`config.mk`:
```
export PLATFORM = asap7
export DESIGN_NAME = jtpopeye_dwnld
export DESIGN_NICKNAME = d
export VERILOG_FILES = /design/src/rtl/jtpopeye_dwnld_pkg.sv /design/src/rtl/jtpopeye_dwnld_fifo.sv /design/src/rtl/jtpopeye_dwnld.sv
export SDC_FILE = /design/constraint.sdc
export NUM_CORES = 1
export LEC_CHECK = 0
export ABC_AREA = 1
export BUFFER_PORTS_ARGS = -buffer_cell BUFx4_ASAP7_75t_R
export CAP_MARGIN = 40
export CORE_UTILIZATION = 45
export CORNER = TC
export CTS_BUF_LIST = BUFx2_ASAP7_75t_R BUFx4_ASAP7_75t_R BUFx8_ASAP7_75t_R
export DETAILED_ROUTE_END_ITERATION = 8
export PLACE_DENSITY_LB_ADDON = 0.25
export SLEW_MARGIN = 20
export SYNTH_ARGS = -nofsm -noshare
export SYNTH_HDL_FRONTEND = slang
export SYNTH_SLANG_ARGS = --single-unit
```
`constraint.sdc`:
```
# times in ps, capacitances in fF
create_clock -name clk -period 710 [get_ports clk]
set_input_delay 71 -clock clk [delete_from_list [all_inputs] [get_ports clk]]
set_output_delay 71 -clock clk [all_outputs]
set_load 10 [all_outputs]
```
`src/rtl/jtpopeye_dwnld_pkg.sv`:
```
// Shared constants, FIFO entry type and CPU ROM decrypt helpers
// for the Popeye ROM download stage.
package jtpopeye_dwnld_pkg;

    localparam logic [21:0] CPU_END    = 22'h08000;
    localparam logic [21:0] GFX_END    = 22'h14000;
    localparam logic [21:0] PROM_END   = 22'h14240;
    localparam int          FIFO_DEPTH = 2;

    // first offset of each PROM bank, relative to GFX_END
    localparam logic [3:0][9:0] PROM_BASE = {
        10'h140, 10'h040, 10'h020, 10'h000
    };

    localparam logic [1:0] ST_IDLE  = 2'd0;
    localparam logic [1:0] ST_LOAD  = 2'd1;
    localparam logic [1:0] ST_DRAIN = 2'd2;
    localparam logic [1:0] ST_DONE  = 2'd3;

    typedef struct packed {
        logic [21:0] addr;
        logic [7:0]  data;
        logic [1:0]  mask;
    } prog_word_t;

    function automatic logic [7:0] data_swap(input logic [7:0] d);
        return {d[3], d[4], d[2], d[5], d[1], d[6], d[0], d[7]};
    endfunction

    // inverse of the CPU read-side address bit permutation
    function automatic logic [14:0] addr_perm(input logic [14:0] a);
        return {a[14:10], a[5], a[9], a[8], a[7],
                a[4], a[3], a[6], a[2:0]};
    endfunction

endpackage

```
`src/rtl/jtpopeye_dwnld_fifo.sv`:
```
// Two-entry skid FIFO between the ioctl decoder and the
// SDRAM programming port; head entry is the presented write.
module jtpopeye_dwnld_fifo
    import jtpopeye_dwnld_pkg::*;
(
    input  logic       clk,
    input  logic       rst_n,
    input  logic       i_push,
    input  logic       i_pop,
    input  prog_word_t i_din,
    output prog_word_t o_head,
    output logic       o_empty,
    output logic       o_drop
);
    prog_word_t r_mem [FIFO_DEPTH];
    logic [1:0] r_cnt;
    logic       w_full;
    logic       w_pop;
    logic       w_push;
    logic       w_slot;

    assign o_empty = (r_cnt == 2'd0);
    assign w_full  = (r_cnt == 2'd2);
    assign w_pop   = i_pop && !o_empty;
    assign w_push  = i_push && (!w_full || w_pop);
    assign o_drop  = i_push && !w_push;
    // slot index after a same-cycle pop shifts the queue down
    assign w_slot  = r_cnt[0] ^ w_pop;
    assign o_head  = r_mem[0];

    always_ff @(posedge clk) begin
        if (!rst_n) begin
            r_cnt    <= 2'd0;
            r_mem[0] <= '0;
            r_mem[1] <= '0;
        end else begin
            if (w_pop)
                r_mem[0] <= r_mem[1];
            if (w_push)
                r_mem[w_slot] <= i_din;
            r_cnt <= r_cnt + {1'b0, w_push} - {1'b0, w_pop};
        end
    end

endmodule

```
`src/rtl/jtpopeye_dwnld.sv`:
```
// Popeye ROM download stage: decrypts CPU bytes, routes ROM bytes
// to SDRAM through a skid FIFO and colour PROM bytes on-chip.
module jtpopeye_dwnld
    import jtpopeye_dwnld_pkg::*;
(
    input  logic        clk,
    input  logic        rst_n,
    input  logic        i_downloading,
    input  logic [21:0] i_ioctl_addr,
    input  logic [7:0]  i_ioctl_data,
    input  logic        i_ioctl_wr,
    input  logic        i_prog_rdy,
    output logic [21:0] o_prog_addr,
    output logic [7:0]  o_prog_data,
    output logic [1:0]  o_prog_mask,
    output logic        o_prog_we,
    output logic [3:0]  o_prom_we,
    output logic [7:0]  o_prom_addr,
    output logic [7:0]  o_prom_data,
    output logic        o_dwnld_done,
    output logic        o_err_ovf
);
    logic [1:0]  r_state;
    logic        r_dl;
    logic        r_ovf;
    logic [3:0]  r_prom_we;
    logic [7:0]  r_prom_addr;
    logic [7:0]  r_prom_data;

    logic        w_rise;
    logic        w_fall;
    logic        w_load;
    logic        w_is_cpu;
    logic        w_is_gfx;
    logic        w_is_prom;
    logic        w_sdram;
    logic        w_prom_wr;
    logic [14:0] w_cpu_addr;
    logic [9:0]  w_off;
    logic [1:0]  w_bank;
    prog_word_t  w_word;
    prog_word_t  w_head;
    logic        w_empty;
    logic        w_drop;

    assign w_rise     = i_downloading & ~r_dl;
    assign w_fall     = ~i_downloading & r_dl;
    assign w_load     = (r_state == ST_LOAD);
    assign w_is_cpu   = (i_ioctl_addr < CPU_END);
    assign w_is_gfx   = !w_is_cpu && (i_ioctl_addr < GFX_END);
    assign w_is_prom  = (i_ioctl_addr >= GFX_END)
                     && (i_ioctl_addr < PROM_END);
    assign w_cpu_addr = addr_perm(i_ioctl_addr[14:0] ^ 15'h003F);
    assign w_off      = 10'(i_ioctl_addr - GFX_END);
    assign w_prom_wr  = w_load && i_ioctl_wr && w_is_prom;

    always_comb begin
        w_word  = '0;
        w_sdram = 1'b0;
        unique case (1'b1)
            w_is_cpu: begin
                w_sdram     = 1'b1;
                w_word.addr = {7'd0, w_cpu_addr} >> 1;
                w_word.data = data_swap(i_ioctl_data);
            end
            w_is_gfx: begin
                w_sdram     = 1'b1;
                w_word.addr = i_ioctl_addr >> 1;
                w_word.data = i_ioctl_data;
            end
            default: ;
        endcase
        // lane select follows the byte address as delivered
        w_word.mask = i_ioctl_addr[0] ? 2'b01 : 2'b10;
    end

    always_comb begin
        w_bank = 2'd0;
        unique case (1'b1)
            w_off < PROM_BASE[1]:
                w_bank = 2'd0;
            (w_off >= PROM_BASE[1]) && (w_off < PROM_BASE[2]):
                w_bank = 2'd1;
            (w_off >= PROM_BASE[2]) && (w_off < PROM_BASE[3]):
                w_bank = 2'd2;
            default:
                w_bank = 2'd3;
        endcase
    end

    jtpopeye_dwnld_fifo u_fifo (
        .clk     (clk),
        .rst_n   (rst_n),
        .i_push  (w_load && i_ioctl_wr && w_sdram),
        .i_pop   (i_prog_rdy),
        .i_din   (w_word),
        .o_head  (w_head),
        .o_empty (w_empty),
        .o_drop  (w_drop)
    );

    always_ff @(posedge clk) begin
        if (!rst_n) begin
            r_state     <= ST_IDLE;
            r_dl        <= 1'b0;
            r_ovf       <= 1'b0;
            r_prom_we   <= 4'd0;
            r_prom_addr <= 8'd0;
            r_prom_data <= 8'd0;
        end else begin
            r_dl      <= i_downloading;
            r_ovf     <= r_ovf | w_drop;
            r_prom_we <= w_prom_wr ? (4'b0001 << w_bank) : 4'b0000;
            if (w_prom_wr) begin
                r_prom_addr <= 8'(w_off - PROM_BASE[w_bank]);
                r_prom_data <= i_ioctl_data;
            end
            unique case (r_state)
                ST_IDLE:
                    if (w_rise) r_state <= ST_LOAD;
                ST_LOAD:
                    if (w_fall) r_state <= ST_DRAIN;
                ST_DRAIN:
                    if (w_rise)       r_state <= ST_LOAD;
                    else if (w_empty) r_state <= ST_DONE;
                default:
                    r_state <= w_rise ? ST_LOAD : ST_IDLE;
            endcase
        end
    end

    assign o_prog_addr  = w_head.addr;
    assign o_prog_data  = w_head.data;
    assign o_prog_mask  = w_head.mask;
    assign o_prog_we    = !w_empty;
    assign o_prom_we    = r_prom_we;
    assign o_prom_addr  = r_prom_addr;
    assign o_prom_data  = r_prom_data;
    assign o_dwnld_done = (r_state == ST_DONE);
    assign o_err_ovf    = r_ovf;

endmodule

```
==> results_dict.tcl, run 1 <==
set metrics [dict create \
    status "finished clean" \
    startpoint_type "register" \
    min_path_cells 2 \
    final_core_util 0.530 \
    hp-start "i_ioctl_addr[0]" \
    drive_gt1_frac 0.224 \
    synthCells 565 \
    power.density_nw_per_um2 2880 \
    reg2reg_to "u_fifo.r_mem[1][4]" \
    dpl.hpwl_um 982 \
    clock_latency_ps 64 \
    async_flop_share 0 \
    diodes 0 \
    clock.fmax_mhz 2150 \
    yosysTopAreaCell "DFFHQNx1" \
    p_leak_nw 71.4 \
    yosysSeqAreaShare 0.328 \
    yosys.area_share.xor_xnor 0.00231 \
    slowest_stage "OA21x2" \
    slowest_delay_ps 90 \
    finalSetupViolations 0 \
    grt_pass1_vias 4558 \
    post-route-cell-area_um2 79.7 \
    post_cts_resized 0 \
    crit_chain "INVx1 -> OR3x1 -> OA21x2 -> INVx2 -> BUFx3 -> NAND2x1 -> NAND2x1 -> BUFx3 -> OAI22x1" \
    wl_per_cell_um 1.77 \
    hold_path_end "u_fifo.r_mem[1][1]" \
    r2r_setup_slack_ps 246 \
    htree_levels 3 \
    dieArea_um2 208 \
    synth_compound_area_frac 0.198 \
    synth-simple-area-share 0.353 \
    arrival_ps 512 \
    dpl_cell_area_um2 78.2 \
    dieWidth_um 14.4 \
    clk_pin_slew_ps 24 \
    syn_area_um2 69.4 \
    slew_viol_final 0 \
    hp-class "in2reg" \
    fp.dieH_um 14.4 \
    slew_headroom 0.287 \
    drtPass1Iterations 3 \
    synth_top_area_share 0.328 \
    syn2layout_area_growth_pct 14.8 \
    max-vdd-ir-drop_mv 0.822 \
    yosysUniqueCellTypes 28 \
    grt_first_pass_wirelength_mm 2.12 \
    grt_usage 0.0783 \
    nNetsFinal 669 \
    num_vias 4571 \
    drt-total-wl_mm 1.29 \
    timing.rr.start "u_fifo.r_cnt[0]" \
    io_pins 90 \
    rsz0062_at_grt "false" \
    period_minus_slack_ps 464 \
    drcViolationCount 0 \
    synth_comb_area_leader "simple AND/OR/NAND/NOR gates" \
    synthFlopType "DFFHQNx1" \
    cts_sinks 78 \
    holdWs_ps 23.1 \
    critPathKind "reg2reg" \
    via_per_inst 6.28 \
    yosys_warnings 1 \
    finalHoldViolations 0 \
    core_region_area_um2 150 \
    grt-ovfl-total 0 \
    gp_congestion 0.565 \
    cts_setup_buffers 0 \
    synth.avg_cell_area_um2 0.123 \
    nFillCells 811 \
    ys_ff_latch 78 \
    crit_required_ps 758 \
    clockBufferDepth 2 \
    worstSetupEndpointType "register" \
    finalCritPeriodShare 0.654 \
    cts_hold_buf 0 \
    worstMarginPinSlew_ps 228 \
    rr_worst_depth 9 \
    max_cap_violations 0 \
    rows 45 \
    synth_area_leaders "DFFHQNx1 33%, NOR3x1 11%, AOI21x1 10%, NAND2x1 9.2%, INVx1 7.1%" \
    crit_fanout 30 \
    startpoint "u_fifo.r_cnt[0]" \
    setup_tns_ps 0 \
    clockRootBuffer "BUFx4" \
    cts_tree "done" \
    grt_max_degree 31 \
    clock_skew_ps 3.79 \
    start_util 0.462 \
    ant_nets 0 \
    first_iter_violations 73 \
    synth_adder_area_share 0.00189 \
    cts_buffers 9 \
    port_buffers 83 \
]
logic make-up (layout without fill, tap and decap cells):
kind of cell | Yosys count | after routing
buffers and inverters | 151 | 219
XOR/XNOR | 1 | 1
AO/OA/AOI/OAI | 117 | 117
other | 1 | 6
flip-flops | 78 | 78
adder cells (fa/ha/maj) | 1 | 1
AND/OR/NAND/NOR | 216 | 216
where the power goes:
| group | internal [W] | leakage, nW | total (W) | switching (W) |
|---|---|---|---|---|
| Clock | 0.0000309 | 1.66 | 0.0000756 | 0.0000446 |
| Sequential | 0.000130 | 17.1 | 0.000130 | 0.000000486 |
| Combinational | 0.00000782 | 52.7 | 0.0000236 | 0.0000158 |
| Total | 0.000168 | 71.4 | 0.000229 | 0.0000609 |
metal layers:
layer  routed length [um]  global-route usage  vias up
M7                      0                   0        -
M6                      0                   0        0
M5                     57              0.0328        0
M4                     83              0.0244       66
M3                    617               0.155      185
M2                    527               0.170     2417
M1                      -                   -     1903
sequential cells by signal, indices dropped and copies added (netlist names):
signal	flops
r_dl	1
r_state	2
o_prom_data	8
o_prom_we	4
u_fifo.r_mem	52
o_prom_addr	8
o_err_ovf	1
u_fifo.r_cnt	2
per-stage QoR:
stage | cells | total power, W | worst slack (ps)
floorplan | 570 | 0.000152 | 373
global placement | 713 | 0.000159 | 191
detailed placement | 713 | 0.000159 | 183
CTS | 728 | 0.000231 | 246
global route | 728 | 0.000236 | 229
finish | 728 | 0.000229 | 246
worst max-delay path: cells and delay by family (launching register included):
kind	cells	cell delay, ps
buffers and inverters	4	155
flip-flops	1	72
AND/OR/NAND/NOR	3	73
AO/OA/AOI/OAI	2	124
how the worst max path moves through the flow:
stage                     endpoint  slack [ps]  cells past startpoint
3_5_place_dp   u_fifo.r_mem[0][12]         183                     11
4_1_cts        u_fifo.r_mem[1][13]         246                      9
5_1_grt         u_fifo.r_mem[1][5]         229                      9
3_3_place_gp   u_fifo.r_mem[0][11]         191                     11
6_report        u_fifo.r_mem[1][4]         246                      9
2_1_floorplan  u_fifo.r_mem[0][17]         373                      9
placed cells by master, fill, tap and decap left out, drive strengths merged:
master and instances:
MAJ 1, BUF 100, TIELO 6, AND2 1, NAND2 95, AO21 21
NOR3 46, XOR2 1, OA21 4, AND4 3, OR2 2, NAND3 7
DFFHQN 78, OAI22 26, OAI21 5, AOI21 60, OR4 1, INV 119
AND3 5, NOR2 39, OR3 17, OA211 1
layout make-up:
cell class	instances	area, um^2	area share
sequential	78	22.7	0.286
clock buffer	11	1.17	0.0146
clock inverter	4	0.277	0.00348
tie	6	0.262	0.00329
tap	90	2.62	0.0329
timing repair buffer	89	9.00	0.113
inverter	115	5.07	0.0637
multi-input combinational	335	38.5	0.483
cells in the mapped netlist, types with 2 or more instances:
library cell and n:
NOR2x1 37, OR3x1 17, BUFx3 6, NAND3x1 5
NAND2x2 22, NAND3x2 2, OAI22x1 26, OR2x2 2
AND4x1 3, BUFx6f 4, DFFHQNx1 78, INVx1 112
NAND2x1 73, INVx2 3, OA21x2 4, AND3x1 5
AOI21x1 60, NOR3x1 46, AO21x1 21, BUFx2 26
NOR2x2 2, OAI21x1 5
Note: power is estimated with default switching activity, not from simulation.
==> inputs of run 2 (changes only) <==
Clock period 710 ps to 410 ps, I/O delays scaled along.
==> run 2 against run 1 <==
Compared with the run above: non-clock buffer count increased by 13; core utilization grew 1.0 points; critical path depth decreased by 1; hold slack lost 16 ps; largest cell class unchanged; via count is 1.7% higher; clock power grew 100%; flip-flop and latch count did not move; largest power group unchanged; first-iteration DRC count fell by 14%; global-route usage decreased by 0.058 points; critical endpoint is now u_fifo.r_mem[0][13]; worst setup slack got worse by 180 ps.
==> results_dict.tcl, run 2 (synthesized netlist as in run 1, its figures left out) <==
set metrics [dict create \
    nNetsFinal 682 \
    p_leak_nw 74.4 \
    timing.final.ws_setup_ps 62.1 \
    final_cell_mix "112 x INVx1, 92 x BUFx4, 78 x DFFHQNx1" \
    drtPass1Iterations 3 \
    worstMarginPinSlew_ps 188 \
    syn2layout_area_growth_pct 17.1 \
    rows 45 \
    drive_gt1_frac 0.241 \
    holdWs_ps 6.79 \
    nFillCells 787 \
    status "finished clean" \
    slew_headroom 0.412 \
    power.density_nw_per_um2 5160 \
    cp_top_family "simple AND/OR/NAND/NOR gates" \
    multiInputGateArea_um2 38.5 \
    hp-class "in2reg" \
    cts_tree "done" \
    grt_pass1_vias 4508 \
    fp.dieH_um 14.4 \
    wl_per_cell_um 1.73 \
    htree_levels 3 \
    post-place-ws_ps 51.9 \
    slowest_delay_ps 73 \
    clock.fmax_mhz 2870 \
    register_area_um2 22.7 \
    startpoint "u_fifo.r_cnt[0]" \
    clock_skew_ps 4.39 \
    cts_sinks 78 \
    via_per_inst 6.27 \
    crit_fanout 20 \
    dieArea_um2 208 \
    drcViolationCount 0 \
    finalCritPeriodShare 0.848 \
    timing.rr.start "u_fifo.r_cnt[0]" \
    grt-ovfl-total 0 \
    regMostFlops "u_fifo.r_mem" \
    max-vdd-ir-drop_mv 1.61 \
    grt_max_degree 27 \
    slew_viol_final 0 \
    drt-total-wl_mm 1.28 \
    post_cts_resized 0 \
    clock_latency_ps 64 \
    finalHoldViolations 0 \
    first_iter_violations 63 \
    finalSetupViolations 0 \
    ant_nets 0 \
    rr_worst_depth 8 \
    final_core_util 0.541 \
    port_buffers 83 \
    grt_usage 0.0777 \
    start_util 0.462 \
    largest_reg_flops 52 \
    reg2reg_to "u_fifo.r_mem[0][13]" \
    cts_buffers 9 \
    clk_pin_slew_ps 26 \
    max_cap_violations 0 \
    clockRootBuffer "BUFx4" \
    r2r_setup_slack_ps 62 \
    arrival_ps 399 \
    rsz0062_at_grt "false" \
    period_minus_slack_ps 348 \
    core_region_area_um2 150 \
    dieWidth_um 14.4 \
    crit_chain "INVx1 -> OR3x1 -> NAND3x2 -> NOR2x2 -> AOI21x1 -> BUFx3 -> NAND2x1 -> NAND2x2" \
    setup_tns_ps 0 \
    crit_required_ps 461 \
    grt_first_pass_wirelength_mm 2.11 \
    num_vias 4649 \
    endpoint "u_fifo.r_mem[0][13]" \
    diodes 0 \
    startpoint_type "register" \
    gp_congestion 0.550 \
    critPathKind "reg2reg" \
    worstSetupEndpointType "register" \
    dpl.hpwl_um 1000 \
    final_common_cell "INVx1" \
    worst-path-buf-inv 2 \
    cp_num_cells 8 \
    io_pins 90 \
    clockBufferDepth 2 \
    slowest_stage "DFFHQNx1" \
]
[run 2: cell types whose count changed in the layout (fill, tap and decap cells not counted)]
| cell | previous run | this run |
|---|---|---|
| BUFx3 | 6 | 15 |
| INVx3 | 3 | 0 |
| BUFx6f | 0 | 2 |
| BUFx8 | 1 | 3 |
| INVx5 | 0 | 2 |
| BUFx2 | 1 | 2 |
| INVx4 | 0 | 1 |
[run 2: worst min path at each step]
stage                                  start                 end  slack (ps)  depth (start not counted)
after floorplan              i_ioctl_addr[0]  u_fifo.r_mem[1][1]          36                          1
after global placement    u_fifo.r_mem[1][1]  u_fifo.r_mem[1][1]          53                          1
after detailed placement  u_fifo.r_mem[1][8]  u_fifo.r_mem[1][8]          53                          1
after CTS                      i_downloading                r_dl           2                          2
after global routing         i_ioctl_addr[0]  u_fifo.r_mem[1][1]           3                          3
final                        i_ioctl_addr[0]  u_fifo.r_mem[1][1]           7                          3
[run 2: repair_timing]
action | CTS | global route
setup buffers | 0 | 0
endpoints found under the setup margin | 0 | 0
hold endpoints to repair | 1 | 1
hold buffers | 1 | 1
[run 2: metrics by stage]
step / instance area, um^2 / total power [W] / instances
2_1_floorplan: 69.6 / 0.000263 / 570
3_3_place_gp: 79.3 / 0.000277 / 724
3_5_place_dp: 79.3 / 0.000277 / 724
4_1_cts: 81.2 / 0.000421 / 741
5_1_grt: 81.2 / 0.000431 / 742
6_report: 81.2 / 0.000419 / 742
[run 2: area by class of cell]
cell class	instances	area share
multi-input cells	335	0.474
flip-flops and latches	78	0.280
repair buffers	102	0.126
inverters	115	0.0625
well taps	90	0.0323
clock buffers	12	0.0178
clock inverters	4	0.00431
tie cells	6	0.00323
[run 2: where the power goes]
| group | total, W | leakage [nW] | internal, W | switching, W |
|---|---|---|---|---|
| sequential | 0.000225 | 17.1 | 0.000224 | 0.000000846 |
| clock | 0.000152 | 2.20 | 0.0000687 | 0.0000829 |
| combinational | 0.0000421 | 55.1 | 0.0000145 | 0.0000275 |
[run 2: worst reg2reg max path: stages, from the launching register on]
cell and delay, ps:
DFFHQNx1 73, INVx1 19, OR3x1 50, NAND3x2 34
NOR2x2 31, AOI21x1 26, BUFx3 52, NAND2x1 32
NAND2x2 17
[run 2: routing by layer]
metal / wire length, um / part of all wire / vias to the layer above / global-route usage
M1: - / - / 1930 / -
M2: 524 / 0.41 / 2447 / 0.176
M3: 599 / 0.47 / 201 / 0.147
M4: 95 / 0.074 / 71 / 0.0248
M5: 62 / 0.048 / 0 / 0.0326
M6: 0 / 0 / 0 / 0
M7: 0 / 0 / - / 0
==> inputs of run 3 (changes only) <==
Settings changed: ABC_AREA 1 to 0.
Clock period 410 ps to 320 ps, I/O delays scaled along.
==> run 3 against run 2 <==
Compared with the run above: total power rose by 23%; critical path depth fell by 3; count of clock-buffer cells in the layout fell by 3; clock power rose by 13%; combinational power rose by 29%; largest cell class unchanged; highest routed layer unchanged; sequential share of layout area rose by 5.7 points; wire length fell by 6.6%; final cell count fell by 18%; synthesized cell count fell by 22%; non-clock buffer count rose by 1.
==> results_dict.tcl, run 3 <==
set metrics [dict create \
    regMostFlops "u_fifo.r_mem" \
    htree_levels 3 \
    clock_latency_ps 64 \
    drtPass1Iterations 3 \
    worstMarginPinSlew_ps 107 \
    port_buffers 83 \
    startpoint_type "register" \
    period_minus_slack_ps 291 \
    synthFlopType "DFFHQNx1" \
    crit_fanout 24 \
    rr_worst_depth 5 \
    clk_pin_slew_ps 27 \
    syn2layout_area_growth_pct 19.8 \
    yosysSeqAreaShare 0.404 \
    yosysUniqueCellTypes 34 \
    final_cell_mix "92 x BUFx4, 81 x INVx1, 78 x DFFHQNx1" \
    cts_buffers 9 \
    nNetsFinal 560 \
    power.density_nw_per_um2 7630 \
    finalSetupViolations 0 \
    clock_skew_ps 3.64 \
    largest_reg_flops 52 \
    grt_max_degree 29 \
    slew_viol_final 0 \
    worstSetupEndpointType "register" \
    num_vias 4233 \
    yosys_warnings 1 \
    post_cts_resized 0 \
    synth_top_area_share 0.404 \
    drt-total-wl_mm 1.20 \
    core_region_area_um2 123 \
    status "finished clean" \
    cts_sinks 78 \
    critPathKind "reg2reg" \
    io_pins 90 \
    grt_first_pass_wirelength_mm 1.96 \
    gp_congestion 0.548 \
    first_iter_violations 110 \
    via_per_inst 6.92 \
    final_core_util 0.547 \
    slew_headroom 0.666 \
    grt-ovfl-total 0 \
    syn_area_um2 56.3 \
    clock.fmax_mhz 3440 \
    clockBufferDepth 2 \
    async_flop_share 0 \
    dieArea_um2 174 \
    ant_nets 0 \
    drive_gt1_frac 0.358 \
    yosysTopAreaCell "DFFHQNx1" \
    min_path_cells 3 \
    synth_most_common_cell "INVx1" \
    rows 41 \
    crit_required_ps 380 \
    max-vdd-ir-drop_mv 3.62 \
    start_util 0.457 \
    rsz0062_at_grt "false" \
    r2r_setup_slack_ps 29 \
    fp.dieH_um 13.2 \
    diodes 0 \
    drcViolationCount 0 \
    grt_usage 0.0866 \
    ys_ff_latch 78 \
    synth.avg_cell_area_um2 0.127 \
    finalHoldViolations 0 \
    p_leak_nw 67.9 \
    startpoint "u_fifo.r_cnt[0]" \
    endpoint "u_fifo.r_mem[0][0]" \
    arrival_ps 350 \
    cts_tree "done" \
    setup_tns_ps 0 \
    cts_setup_buffers 0 \
    grt_pass1_vias 4064 \
    clockRootBuffer "BUFx4" \
    synthCells 443 \
    max_cap_violations 0 \
    dieWidth_um 13.2 \
    hp-class "in2reg" \
    final_common_cell "BUFx4" \
    cts_hold_buf 9 \
    reg2reg_to "u_fifo.r_mem[0][0]" \
    dpl.hpwl_um 873 \
    finalCritPeriodShare 0.909 \
    wl_per_cell_um 1.95 \
    synth_area_leaders "DFFHQNx1 40%, OAI22x1 8.5%, INVx1 6.3%, OA21x2 4.9%, AO21x1 4.7%" \
    synth_common_cells "81 x INVx1, 78 x DFFHQNx1, 33 x OAI22x1" \
    timing.rr.start "u_fifo.r_cnt[0]" \
]
==> run 3: cell count changes in the layout (fill, tap and decap cells not counted), moves of 23 or more <==
cell / previous run / this run
AOI21x1: 60 / 8
NAND2x1: 73 / 22
NOR3x1: 46 / 1
INVx1: 112 / 81
NOR2x1: 37 / 10
OA21x2: 4 / 27
==> run 3: power breakdown <==
part / internal, W / switching, W
clock: 0.0000611 / 0.000110
sequential: 0.000288 / 0.00000101
combinational: 0.0000224 / 0.0000319
==> run 3: final cells by class <==
type	count	area [um^2]
inverter	82	3.60
sequential	78	22.7
fill	691	55.7
multi-input combinational	245	26.6
tap	82	2.39
clock inverter	7	0.598
clock buffer	9	0.919
timing repair buffer	103	10.3
tie	6	0.262
==> run 3: worst min-delay path by stage <==
stage | end | start | slack, ps
3_3_place_gp | u_fifo.r_mem[1][1] | u_fifo.r_mem[1][1] | 53
3_5_place_dp | u_fifo.r_mem[1][1] | u_fifo.r_mem[1][1] | 53
6_report | o_prom_addr[6] | i_ioctl_addr[6] | 3
5_1_grt | o_prom_addr[6] | i_ioctl_addr[6] | 0.6
2_1_floorplan | u_fifo.r_mem[1][1] | i_ioctl_addr[0] | 28
4_1_cts | o_prom_addr[6] | i_ioctl_addr[6] | 1
==> run 3: through the flow <==
stage	cell area, um^2	setup slack (ps)	hold slack (ps)	std cells	power (W)
finish	67.4	29.2	2.76	612	0.000514
global route	67.4	19.4	0.564	612	0.000528
CTS	67.4	32.0	1.49	612	0.000516
global placement	65.2	37.3	53.4	587	0.000353
detailed placement	65.2	36.7	53.3	587	0.000353
floorplan	56.5	14.6	27.9	448	0.000338
==> run 3: kinds of logic after synthesis <==
kind of cell    count (synthesis)  share of synthesized area
compound gates                150                      0.312
flops                          78                      0.404
buf+inv                       119                      0.122
other cells                     1                   0.000777
simple gates                   95                      0.161
==> run 3: worst max-delay path, cell delays in order, from the launching register on <==
cell and delay [ps]:
DFFHQNx1 70, INVx1 26, OR3x1 32, NAND2x1 15
OR5x2 96, OA21x2 42
==> run 3: metal layers <==
metal	vias to the layer above	GRT usage	wire length (um)
M6	0	0	0
M5	0	0.0361	53
M1	1682	-	-
M4	60	0.0303	103
M2	2244	0.203	491
M3	247	0.158	548
M7	-	0	0
